--- src/rtl/servo_cmd_loader.sv ---
// servo_cmd_loader: decodes framed byte commands (HEADER, channel, duty) into a shared duty bus plus one-hot load strobes.
// Latency: dutycycle updates on the edge that accepts the last frame byte; load[ch] rises one edge later for LOAD_PULSE_CYCLES.
// Backpressure: rx_ready is low during APPLY/HOLD so the upstream holds its byte. `SERVO_CMD_CHECKSUM_EN adds a 4th byte (ch ^ duty).
module servo_cmd_loader #(
  parameter int         NUM_CHANNELS      = 8,
  parameter logic [7:0] HEADER            = 8'hFF,
  parameter int         LOAD_PULSE_CYCLES = 4,
  parameter int         TIMEOUT_CYCLES    = 1000000
) (
  input  logic                    clk,
  input  logic                    reset,
  input  logic [7:0]              rx_data,
  input  logic                    rx_valid,
  output logic                    rx_ready,
  output logic [7:0]              dutycycle,
  output logic [NUM_CHANNELS-1:0] load,
  output logic                    busy,
  output logic                    frame_err,
  output logic [15:0]             cmd_count
);

  // Counter widths never collapse to zero bits, even for the minimum parameter values.
  localparam int TO_W   = (TIMEOUT_CYCLES > 2) ? $clog2(TIMEOUT_CYCLES) : 1;
  localparam int HOLD_W = (LOAD_PULSE_CYCLES > 2) ? $clog2(LOAD_PULSE_CYCLES) : 1;

  localparam logic [TO_W-1:0]   TO_LAST   = TO_W'(TIMEOUT_CYCLES - 1);
  localparam logic [HOLD_W-1:0] HOLD_LAST = HOLD_W'(LOAD_PULSE_CYCLES - 1);

  localparam logic [2:0] S_IDLE  = 3'd0;
  localparam logic [2:0] S_CHAN  = 3'd1;
  localparam logic [2:0] S_DUTY  = 3'd2;
  localparam logic [2:0] S_APPLY = 3'd3;
  localparam logic [2:0] S_HOLD  = 3'd4;
`ifdef SERVO_CMD_CHECKSUM_EN
  localparam logic [2:0] S_CHK   = 3'd5;
`endif

  logic [2:0]              state_q, state_d;
  logic [7:0]              chan_q, chan_d;
`ifdef SERVO_CMD_CHECKSUM_EN
  logic [7:0]              duty_q, duty_d;
`endif
  logic [7:0]              dutycycle_q, dutycycle_d;
  logic [NUM_CHANNELS-1:0] load_q, load_d;
  logic                    frame_err_q, frame_err_d;
  logic [15:0]             cmd_count_q, cmd_count_d;
  logic [TO_W-1:0]         to_cnt_q, to_cnt_d;
  logic [HOLD_W-1:0]       hold_cnt_q, hold_cnt_d;

  logic [NUM_CHANNELS-1:0] chan_onehot;
  logic                    accept;
  logic                    chan_ok;
  logic                    to_expired;

  // Byte transfer handshake and per-byte qualifiers.
  assign rx_ready   = (state_q != S_APPLY) && (state_q != S_HOLD);
  assign accept     = rx_valid && rx_ready;
  assign chan_ok    = ({24'd0, rx_data} < 32'(NUM_CHANNELS));
  assign to_expired = (to_cnt_q == TO_LAST);

  // Decode the stored channel index into the strobe pattern.
  always_comb begin
    chan_onehot = '0;
    for (int i = 0; i < NUM_CHANNELS; i++) begin
      chan_onehot[i] = (chan_q == 8'(i));
    end
  end

  // Frame parser: next state, strobes, error pulse and the idle/hold counters.
  always_comb begin
    state_d     = state_q;
    chan_d      = chan_q;
`ifdef SERVO_CMD_CHECKSUM_EN
    duty_d      = duty_q;
`endif
    dutycycle_d = dutycycle_q;
    load_d      = '0;
    frame_err_d = 1'b0;
    cmd_count_d = cmd_count_q;
    to_cnt_d    = '0;           // cleared in IDLE/APPLY/HOLD and on every accepted byte
    hold_cnt_d  = '0;

    case (state_q)
      S_IDLE: begin
        // Non-header bytes between frames are dropped silently.
        if (accept && (rx_data == HEADER)) begin
          state_d = S_CHAN;
        end
      end

      S_CHAN: begin
        if (accept) begin
          if (chan_ok) begin
            chan_d  = rx_data;
            state_d = S_DUTY;
          end else if (rx_data != HEADER) begin
            frame_err_d = 1'b1;
            state_d     = S_IDLE;
          end
          // A repeated header keeps us here: the frame restarts.
        end else if (to_expired) begin
          frame_err_d = 1'b1;
          state_d     = S_IDLE;
        end else begin
          to_cnt_d = to_cnt_q + 1'b1;
        end
      end

      S_DUTY: begin
        // Every byte value is a legal duty, including one equal to HEADER.
        if (accept) begin
`ifdef SERVO_CMD_CHECKSUM_EN
          duty_d  = rx_data;
          state_d = S_CHK;
`else
          dutycycle_d = rx_data;
          state_d     = S_APPLY;
`endif
        end else if (to_expired) begin
          frame_err_d = 1'b1;
          state_d     = S_IDLE;
        end else begin
          to_cnt_d = to_cnt_q + 1'b1;
        end
      end

`ifdef SERVO_CMD_CHECKSUM_EN
      S_CHK: begin
        if (accept) begin
          if (rx_data == (chan_q ^ duty_q)) begin
            dutycycle_d = duty_q;
            state_d     = S_APPLY;
          end else begin
            frame_err_d = 1'b1;
            state_d     = S_IDLE;
          end
        end else if (to_expired) begin
          frame_err_d = 1'b1;
          state_d     = S_IDLE;
        end else begin
          to_cnt_d = to_cnt_q + 1'b1;
        end
      end
`endif

      S_APPLY: begin
        // dutycycle already settled on entry; raise the strobe one cycle later.
        load_d  = chan_onehot;
        state_d = S_HOLD;
      end

      S_HOLD: begin
        if (hold_cnt_q == HOLD_LAST) begin
          cmd_count_d = cmd_count_q + 16'd1;
          state_d     = S_IDLE;
        end else begin
          load_d     = chan_onehot;
          hold_cnt_d = hold_cnt_q + 1'b1;
        end
      end

      default: begin
        state_d = S_IDLE;
      end
    endcase
  end

  // State and output registers; reset clears load at once, even mid-pulse.
  always_ff @(posedge clk or posedge reset) begin
    if (reset) begin
      state_q     <= S_IDLE;
      chan_q      <= '0;
`ifdef SERVO_CMD_CHECKSUM_EN
      duty_q      <= '0;
`endif
      dutycycle_q <= '0;
      load_q      <= '0;
      frame_err_q <= 1'b0;
      cmd_count_q <= '0;
      to_cnt_q    <= '0;
      hold_cnt_q  <= '0;
    end else begin
      state_q     <= state_d;
      chan_q      <= chan_d;
`ifdef SERVO_CMD_CHECKSUM_EN
      duty_q      <= duty_d;
`endif
      dutycycle_q <= dutycycle_d;
      load_q      <= load_d;
      frame_err_q <= frame_err_d;
      cmd_count_q <= cmd_count_d;
      to_cnt_q    <= to_cnt_d;
      hold_cnt_q  <= hold_cnt_d;
    end
  end

  assign dutycycle = dutycycle_q;
  assign load      = load_q;
  assign busy      = (state_q != S_IDLE);
  assign frame_err = frame_err_q;
  assign cmd_count = cmd_count_q;

endmodule

--- config.mk ---
export PLATFORM = asap7
export DESIGN_NAME = servo_cmd_loader
export DESIGN_NICKNAME = d
export VERILOG_FILES = /design/src/rtl/servo_cmd_loader.sv
export SDC_FILE = /design/constraint.sdc
export NUM_CORES = 1
export LEC_CHECK = 0
export BUFFER_PORTS_ARGS = -buffer_cell BUFx2_ASAP7_75t_R
export CAP_MARGIN = 5
export CORE_ASPECT_RATIO = 1.25
export CORE_MARGIN = 3
export CORE_UTILIZATION = 58
export CORNER = WC
export CTS_CLUSTER_DIAMETER = 25
export DETAILED_ROUTE_END_ITERATION = 7
export PLACE_DENSITY = 0.81
export REMOVE_ABC_BUFFERS = 1
export SYNTH_ARGS = -nofsm -noshare
export SYNTH_HDL_FRONTEND = slang
export SYNTH_SLANG_ARGS = --single-unit
export TNS_END_PERCENT = 20
--- constraint.sdc ---
# times in ps, capacitances in fF
create_clock -name clk -period 620 [get_ports clk]
set_input_delay 124 -clock clk [delete_from_list [all_inputs] [get_ports clk]]
set_output_delay 124 -clock clk [all_outputs]
set_load 1 [all_outputs]
---- Word-level counts from Yosys, hierarchy flattened ----
Cells that the tools add are included.
word-level totals
  bits in registers ....................... 66
  input port bits ......................... 11
  output and inout bits ................... 35
cells by class
  reduce and logical (&&, ||, !) cells .... 11
  muxes and demuxes ....................... 21
  $lt $le $gt $ge ......................... 1
  add/subtract/negate cells ............... 3
  equality and inequality tests ........... 20
operators with widths
  kind                                                                   number
  20-bit two-way mux                                                     3
  8-bit by 3-bit == test with 1-bit output (second input constant)       4
  3-bit two-way mux                                                      7
  20-bit by 1-bit adder with 20-bit output (second input constant)       1
  20-bit == test (second input constant)                                 1
  16-bit by 1-bit adder with 16-bit output (second input constant)       1
  8-bit by 2-bit == test with 1-bit output (second input constant)       2
  8-bit one-hot mux with 2 select lines                                  1
  3-bit one-hot mux with 5 select lines                                  1
  8-bit by 1-bit == test with 1-bit output (second input constant)       1
  8-bit == test (second input constant)                                  1
  8-bit zero test                                                        1
  8-bit by 4-bit < comparator with 1-bit output (second input constant)  1
  8-bit two-way mux                                                      1
  8-bit inequality test (second input constant)                          1
  3-bit by 2-bit == test with 1-bit output (second input constant)       2
  3-bit AND reduction                                                    2
  1-bit two-way mux                                                      5
  2-bit two-way mux                                                      2
  2-bit inequality test (second input constant)                          2
  4-bit inequality test (second input constant)                          1
  2-bit AND reduction                                                    2
  3-bit by 1-bit == test with 1-bit output (second input constant)       1
  3-bit == test (second input constant)                                  1
  9 further kinds                                                        11

---- Depth between registers and ports, before layout ----
Gate-level depths: netlist of the first run.
  depth after elaboration ................. 6
  mapped depth ............................ 8

---- Least setup slack after synthesis of the first run ----
OpenSTA, ideal clock, no wires.
  kind .................................... register to register
  start point ............................. reg hold_cnt_q[0]
  end point ............................... reg cmd_count_q[12], in the netlist cmd_count[12]
  path buffers ............................ 1
  stages on the path, launching flop included .. 7
  arrival ................................. 465.9 ps
  clock period less this slack ............ 500.1 ps
  setup slack ............................. 119.9 ps
  cell sequence ........................... DFFASRHQNx1 OR3x1 OR5x1 OR5x1 BUFx3 OR3x1 XNOR2x2
between the ends
  word-level cells in the longest chain between the ends .. 2
RTL lines
  element                        line  RTL
  start, declared                48    logic [HOLD_W-1:0] hold_cnt_q, hold_cnt_d;
  start signal, assigned         193   hold_cnt_q <= hold_cnt_d;
  2-bit == test                  153   if (hold_cnt_q == HOLD_LAST) begin
  2-bit AND reduction (no line)  -
  end signal, assigned           191   cmd_count_q <= cmd_count_d;
  end, declared                  46    logic [15:0] cmd_count_q, cmd_count_d;
Every way passes these cells.
A chain may end at the register's enable or synchronous reset.

---- Worst setup path after layout of the first run ----
  start point ............................. reg state_q[2]
  end point ............................... out rx_ready
between the ends
  word-level cells in the longest chain between the ends .. 2
  elaborated cells on any way between the ends .. 3
RTL lines
  element                                                                                           line  RTL
  start, declared                                                                                   38    logic [2:0] state_q, state_d;
  start signal, assigned                                                                            183   state_q <= state_d;
  3-bit by 2-bit inequality test with 1-bit output / 3-bit inequality test (equally long branches)  56    assign rx_ready = (state_q != S_APPLY) && (state_q != S_HOLD);
  1-bit logical AND *                                                                               56
  end, declared                                                                                     14    output logic rx_ready,
Every way passes the cells marked *; elsewhere a longest branch is shown, timed or not.

==> results_dict.tcl, run 1 <==
set metrics [dict create \
    ys_seq_area_share_pct 54.3 \
    fill_cells 428 \
    arrival_ps 403 \
    max_stage_delay_ps 133 \
    clk_path_buf_depth 2 \
    maxSlewViolCount 0 \
    nets 430 \
    cts.htree.levels 3 \
    slew_headroom_pct 24.1 \
    ir_worst_vdd_uv 1040 \
    min_period_ps 527 \
    areaGrowthSynthToFinish_pct 19.9 \
    end_kind "output pin" \
    finalSetupViolCount 0 \
    crit_slowest_cell "DFFASRHQNx1" \
    cts_buffers 9 \
    power_density_nw_per_um2 3570 \
    ys_warn_count 1 \
    cp_num_buf_inv 2 \
    finalCritPeriodShare_pct 85.0 \
    via_count 3008 \
    postRouteWirelength_microns 837 \
    m2_length_microns 297 \
    path_cells "INVx1 -> OR3x1 -> AND2x2 -> BUFx2" \
    rows 36 \
    drt-wirelength-per-cell_microns 1.69 \
    finalHoldViolations 0 \
    drive_gt1_share_pct 27.7 \
    antenna_cells 0 \
    synth_ff_type "DFFASRHQNx1" \
    grt_max_degree 57 \
    avgSynthCellArea_sq_um 0.151 \
    drv_cap 0 \
    gp_congestion 0.563 \
    clock_sinks 66 \
    initial_core_util_pct 59.8 \
    syn_area_sq_um 46.1 \
    hpwl_microns 648 \
    drc 0 \
    cts_resized 0 \
    drtIter0Drc 68 \
    clock.fmax_mhz 1900 \
    worst_slew_pin_slew_ps 243 \
    cp_top_family "flip-flops" \
    async_flop_share_pct 100 \
    grt_setup_unrepaired "false" \
    ioPinCount 46 \
    leakagePower_uw 0.552 \
    fp.dieH_microns 16.0 \
    synth_top_cells_by_area "DFFASRHQNx1 (54%), XNOR2x2 (4.9%), AND3x1 (4.7%)" \
    dieArea_sq_um 223 \
    synth.distinct_cells 24 \
    grt_pass1_vias 2775 \
    criticalPathCategory "flip-flop to output pin" \
    postRouteAntennaNets 0 \
    ys_ff_latch 66 \
    hold_buffers 0 \
    tns_ps 0 \
    clkLatencyLatePin_ps 92 \
    post-cts-setup-buffers 0 \
    synth.most_common_cell "DFFASRHQNx1" \
    status "completed" \
    startpoint_type "flip-flop" \
    synth_commonest_cells "DFFASRHQNx1 (66), INVx1 (48), AND3x1 (25)" \
    grt_pass1_wl_microns 1340 \
    critPathMaxFanout 9 \
    grt_overflow 0 \
    die_w_microns 14.0 \
    synth_top_area_share_pct 54.3 \
    worst_hold_slack_ps 63.3 \
    grt.total_usage_pct 4.56 \
    m3_length_microns 401 \
    synth_top_cell_by_area "DFFASRHQNx1" \
    cts_tree "built" \
    skew_ps 8.55 \
    dr_wl_m4_microns 119 \
    vias_per_cell 6.08 \
    worstPathRequired_ps 496 \
    clk_pin_slew_worst_paths_ps 47 \
    core_sq_um 77.2 \
    synth_cells 306 \
    numPortBuffers 45 \
    cts-root-buf "BUFx2" \
    hold_path_class "input port to flip-flop" \
    regToRegSetupSlack_ps 97 \
    first_pass_iters 2 \
]
[cell usage in the layout (no fill, tap or decap), types with 5 or more instances in the layout]
cell	instances
INVx1	47
NAND2x1	22
BUFx2	56
AND2x2	10
OAI21x1	5
OR3x1	18
OA21x2	14
AND4x1	13
OR4x1	10
TIEHIx1	66
DFFASRHQNx1	66
NOR2x1	10
OR2x2	12
AO21x1	13
XNOR2x2	14
OR5x1	5
AND3x1	25
[registers in the layout, summed over array words and instances, names as in the netlist]
register,cells
dutycycle,8
to_cnt_q,20
hold_cnt_q,2
load,8
frame_err,1
chan_q,8
state_q,3
cmd_count,16
[worst paths after layout]
check | from | endpoint | cells past startpoint
setup / recovery | state_q[2] | rx_ready | 4
hold / removal | rx_data[0] | chan_q[0] | 2
setup reg to reg | hold_cnt_q[0] | cmd_count[12] | 5
hold reg to reg | chan_q[7] | chan_q[7] | 1
max in group asynchronous | reset | load[4] | 3
min in group asynchronous | reset | cmd_count[11] | 2
[routing by layer]
metal / vias up / part of all wire [%] / GRT usage, %
M1: 1175 / - / -
M2: 1641 / 35 / 9.27
M3: 166 / 48 / 8.81
M4: 26 / 14 / 3.00
M5: 0 / 2.0 / 1.26
M6: 0 / 0 / 0
M7: - / 0 / 0
[cell families after synthesis]
kind of cell | Yosys count | share of synthesized area, %
AND/OR/NAND/NOR | 128 | 25.5
flip-flops | 66 | 54.3
AO/OA/AOI/OAI | 37 | 8.16
other | 1 | 0.0948
XOR/XNOR | 17 | 5.98
buffers and inverters | 57 | 6.01
[report_power, final]
group	internal [uW]	switching [uW]	leakage, uW
Sequential	77.7	8.25	0.127
Clock	31.0	31.6	0.0246
Combinational	23.9	24.1	0.400
[area by class of cell]
class	instances	area (sq um)	share of cell area, %
Clock buffer	14	1.46	2.64
Clock inverter	1	0.0729	0.132
Inverter	48	2.13	3.85
Multi-Input combinational cell	182	18.3	33.1
Sequential cell	66	25.0	45.2
Tap cell	72	2.10	3.80
Tie cell	66	2.89	5.22
Timing Repair Buffer	46	3.35	6.06
[stage by stage]
stage	setup slack (ps)	area (sq um)	instances	power, uW	util, %
final	93.2	55.3	495	197	71.7
after global routing	70.2	55.3	495	206	71.7
after CTS	90.6	55.3	495	199	71.7
after detailed placement	105	53.8	480	137	69.7
after global placement	112	53.8	480	136	69.7
after floorplan	123	48.3	362	125	-
Note: power is estimated with default switching activity, not from simulation.
==> inputs of run 2 (changes only) <==
==> constraint.sdc (replaced) <==
# times in ps, capacitances in fF
create_clock -name clk -period 510 [get_ports clk]
set_input_delay 102 -clock clk [delete_from_list [all_inputs] [get_ports clk]]
set_output_delay 102 -clock clk [all_outputs]
set_load 1 [all_outputs]
==> results_dict.tcl, run 2 (synthesized netlist as in run 1, its figures left out) <==
set metrics [dict create \
    rows 36 \
    finalHoldViolations 0 \
    cts.htree.levels 3 \
    end_kind "flip-flop" \
    arrival_ps 578 \
    grt.total_usage_pct 4.74 \
    m2_length_microns 292 \
    hold_path.startpoint "rx_data[4]" \
    die_w_microns 14.0 \
    regToRegSetupSlack_ps 20 \
    max_flop_register "to_cnt_q" \
    criticalPathCategory "flip-flop to flip-flop" \
    tns_ps 0 \
    nets 444 \
    r2r_start "to_cnt_q[2]" \
    clock.fmax_mhz 2040 \
    cts_buffers 9 \
    clkLatencyLatePin_ps 95 \
    startpoint_type "flip-flop" \
    slew_headroom_pct 41.7 \
    worst_hold_slack_ps 35.1 \
    grt_overflow 0 \
    min_period_ps 490 \
    clk_path_buf_depth 2 \
    core_sq_um 77.2 \
    areaGrowthSynthToFinish_pct 22.4 \
    worst_slew_pin_slew_ps 186 \
    cts-root-buf "BUFx2" \
    maxSlewViolCount 0 \
    postRouteAntennaNets 0 \
    m3_length_microns 429 \
    clock_sinks 66 \
    drt-wirelength-per-cell_microns 1.70 \
    worst_slack_ps 19.8 \
    finalCritPeriodShare_pct 96.1 \
    dieArea_sq_um 223 \
    via_count 3086 \
    first_pass_iters 4 \
    hold_path_class "input port to flip-flop" \
    critPathMaxFanout 16 \
    initial_core_util_pct 59.8 \
    gp_congestion 0.560 \
    top_layer_used "M5" \
    grt_pass1_vias 2890 \
    fp.dieH_microns 16.0 \
    ir_worst_vdd_uv 1390 \
    power_density_nw_per_um2 4310 \
    status "completed" \
    grt_max_degree 41 \
    hpwl_microns 686 \
    drv_cap 0 \
    worstPathRequired_ps 598 \
    grt_pass1_wl_microns 1390 \
    skew_ps 9.94 \
    cts_tree "built" \
    dp_slack_ps 30.1 \
    vias_per_cell 6.05 \
    final_cell_mix "BUFx2 (68), DFFASRHQNx1 (66), TIEHIx1 (66), INVx1 (47), AND3x1 (25)" \
    cp-startpoint "to_cnt_q[2]" \
    finalSetupViolCount 0 \
    leakagePower_uw 0.575 \
    antenna_cells 0 \
    final_common_cell "BUFx2" \
    drtIter0Drc 62 \
    numPortBuffers 45 \
    grt_setup_unrepaired "false" \
    ioPinCount 46 \
    dr_wl_m4_microns 130 \
    clk_pin_slew_worst_paths_ps 53 \
    postRouteWirelength_microns 868 \
    largest_reg_flops 20 \
    drc 0 \
    drive_gt1_share_pct 30.1 \
]
## run 2: cell count changes in the layout (fill, tap and decap cells not counted)
cell and change:
BUFx6f +1, BUFx8 -2, INVx3 +1, BUFx10 +1, BUFx2 +12, BUFx3 +1
INVx4 +1
## run 2: worst max-delay path, stage by stage, from the launching register on
cell	delay, ps
DFFASRHQNx1	114
OR5x1	96
OR2x2	54
OR4x1	76
AND2x2	68
OA211x2	73
## run 2: path summary, 6_finish.rpt
kind / cells past startpoint / to
min reg2reg: 1 / chan_q[7]
max in group asynchronous: 3 / to_cnt_q[5]
max: 5 / to_cnt_q[16]
min in group asynchronous: 2 / cmd_count[13]
min: 2 / dutycycle[4]
max reg2reg: 5 / to_cnt_q[16]
## run 2: metrics by stage
stage	util (%)	instances	area, sq um	total power, uW
CTS	73.0	509	56.3	244
global placement	71.0	493	54.8	168
finish	73.1	510	56.4	243
detailed placement	71.0	493	54.8	169
floorplan	-	362	48.3	151
global route	73.1	510	56.4	253
## run 2: power breakdown
part           switching [uW]  internal [uW]
clock                    41.3           35.4
combinational            33.1           31.0
sequential               7.56           94.3
## run 2: timing repair
item | CTS | global route
gates resized for setup | 0 | 1
setup endpoints to repair | 0 | 1
hold buffers | 0 | 0
setup buffers | 0 | 1
hold endpoints to repair | 0 | 0
## run 2: layout make-up
| cell class | count | area, sq um |
|---|---|---|
| Clock buffer | 13 | 1.31 |
| Clock inverter | 3 | 0.233 |
| Fill cell | 402 | 20.7 |
| Inverter | 48 | 2.13 |
| Multi-Input combinational cell | 182 | 18.3 |
| Sequential cell | 66 | 25.0 |
| Tap cell | 72 | 2.10 |
| Tie cell | 66 | 2.89 |
| Timing Repair Buffer | 60 | 4.46 |
## run 2: routing by layer
metal	up-vias	track usage, %
M6	0	0
M2	1683	9.36
M1	1204	-
M3	172	9.26
M4	27	3.23
M5	0	1.37
M7	-	0
==> inputs of run 3 (changes only) <==
--- a/config.mk
+++ b/config.mk
@@ -15,6 +15,7 @@
 export DETAILED_ROUTE_END_ITERATION = 7
 export PLACE_DENSITY = 0.81
 export REMOVE_ABC_BUFFERS = 1
+export SETUP_SLACK_MARGIN = 40.0
 export SYNTH_ARGS = -nofsm -noshare
 export SYNTH_HDL_FRONTEND = slang
 export SYNTH_SLANG_ARGS = --single-unit
==> results_dict.tcl, run 3 (synthesized netlist as in run 1, its figures left out) <==
set metrics [dict create \
    drtIter0Drc 62 \
    min_period_ps 466 \
    antenna_cells 0 \
    clock.fmax_mhz 2150 \
    largest_reg_flops 20 \
    ir_worst_vdd_uv 1440 \
    skew_ps 10.2 \
    finalCritPeriodShare_pct 91.3 \
    grt.total_usage_pct 4.77 \
    hold_path_class "input port to flip-flop" \
    stdcell_area_sq_um 57.6 \
    cts_tree "built" \
    gp_congestion 0.560 \
    startpoint_type "flip-flop" \
    m2_length_microns 300 \
    cts-root-buf "BUFx2" \
    slew_headroom_pct 42.1 \
    grt_setup_unrepaired "true" \
    arrival_ps 364 \
    postRouteWirelength_microns 889 \
    cts.htree.levels 3 \
    end_kind "output pin" \
    dr_wl_m4_microns 129 \
    maxSlewViolCount 0 \
    final_common_cell "BUFx2" \
    core_sq_um 77.2 \
    placement.cell_area_sq_um 54.8 \
    max_stage_delay_ps 98 \
    finalHoldViolations 0 \
    grt_overflow 0 \
    vias_per_cell 6.06 \
    criticalPathCategory "flip-flop to output pin" \
    nets 458 \
    die_w_microns 14.0 \
    finalSetupViolCount 0 \
    hold_buffers 0 \
    worst_slack_ps 44.2 \
    leakagePower_uw 0.601 \
    areaGrowthSynthToFinish_pct 24.8 \
    clk_path_buf_depth 2 \
    dp_slack_ps 30.1 \
    initial_core_util_pct 59.8 \
    via_count 3176 \
    numPortBuffers 45 \
    crit_slowest_cell "DFFASRHQNx1" \
    final_cell_count_no_fill 524 \
    clock_sinks 66 \
    tns_ps 0 \
    grt_pass1_wl_microns 1400 \
    grt_pass1_vias 2930 \
    cts_buffers 9 \
    fill_cells 397 \
    clkLatencyLatePin_ps 96 \
    drc 0 \
    worstPathRequired_ps 408 \
    drive_gt1_share_pct 32.5 \
    critPathMaxFanout 4 \
    dieArea_sq_um 223 \
    first_pass_iters 4 \
    status "completed" \
    worst_slew_pin_slew_ps 185 \
    ioPinCount 46 \
    grt_max_degree 41 \
    drv_cap 0 \
    drt-wirelength-per-cell_microns 1.70 \
    max_flop_register "to_cnt_q" \
    fp.dieH_microns 16.0 \
    power_uw 248 \
    clk_pin_slew_worst_paths_ps 53 \
    rows 36 \
    postRouteAntennaNets 0 \
    final_cell_mix "BUFx2 (79), DFFASRHQNx1 (66), TIEHIx1 (66), INVx1 (46), AND3x1 (25)" \
    m3_length_microns 441 \
    hpwl_microns 686 \
    dp_cells 493 \
    path_cells "BUFx3 -> INVx3 -> OR3x1 -> AND2x2 -> BUFx2" \
    power_density_nw_per_um2 4300 \
]
[run 3: metrics by stage]
| step | hold slack (ps) | util (%) |
|---|---|---|
| after floorplan | 80.7 | - |
| after global placement | 83.8 | 71.0 |
| after detailed placement | 84.6 | 71.0 |
| after CTS | 31.6 | 73.9 |
| after global routing | 25.9 | 74.6 |
| final | 34.4 | 74.6 |
[run 3: final timing paths]
check                      slack (ps)             to   startpoint  depth (start not counted)
min                                34   dutycycle[4]   rx_data[4]                          2
max                                44       rx_ready   state_q[2]                          5
min reg2reg                        84      chan_q[7]    chan_q[7]                          1
max reg2reg                        45   to_cnt_q[16]  to_cnt_q[4]                          5
min in group asynchronous          41  cmd_count[12]        reset                          2
max in group asynchronous         326    to_cnt_q[5]        reset                          3
[run 3: cell type report]
type                    count  area [sq um]  share of cell area (%)
inverters                  48          2.16                    3.75
flip-flops and latches     66          25.0                    43.5
clock buffers              13          1.31                    2.28
repair buffers             74          5.53                    9.60
well taps                  72          2.10                    3.65
tie cells                  66          2.89                    5.01
clock inverters             3         0.233                   0.405
multi-input cells         182          18.3                    31.9
[run 3: worst max-delay path, delay by kind of cell (launching register included)]
family	cells	cell delay, ps
simple gates	2	86
flops	1	98
buf+inv	3	85
[run 3: power by group]
group | switching (uW) | total [uW] | internal, uW
Sequential | 7.53 | 102 | 94.3
Combinational | 34.3 | 68.6 | 33.8
Clock | 41.6 | 77.0 | 35.4
Total | 83.4 | 248 | 164
[run 3: timing repair]
action | in CTS | in global routing
setup buffers | 8 | 7
gates resized for setup | 3 | 2
endpoints found under the setup margin | 4 | 6
pin swaps | 2 | 3
[run 3: metal layers]
layer  GRT usage (%)  vias to the layer above  share of wire, %
M2              9.36                     1750                34
M6                 0                        0                 0
M7                 0                        -                 0
M4              3.23                       28                15
M5              1.37                        0               1.9
M1                 -                     1232                 -
M3              9.41                      166                50
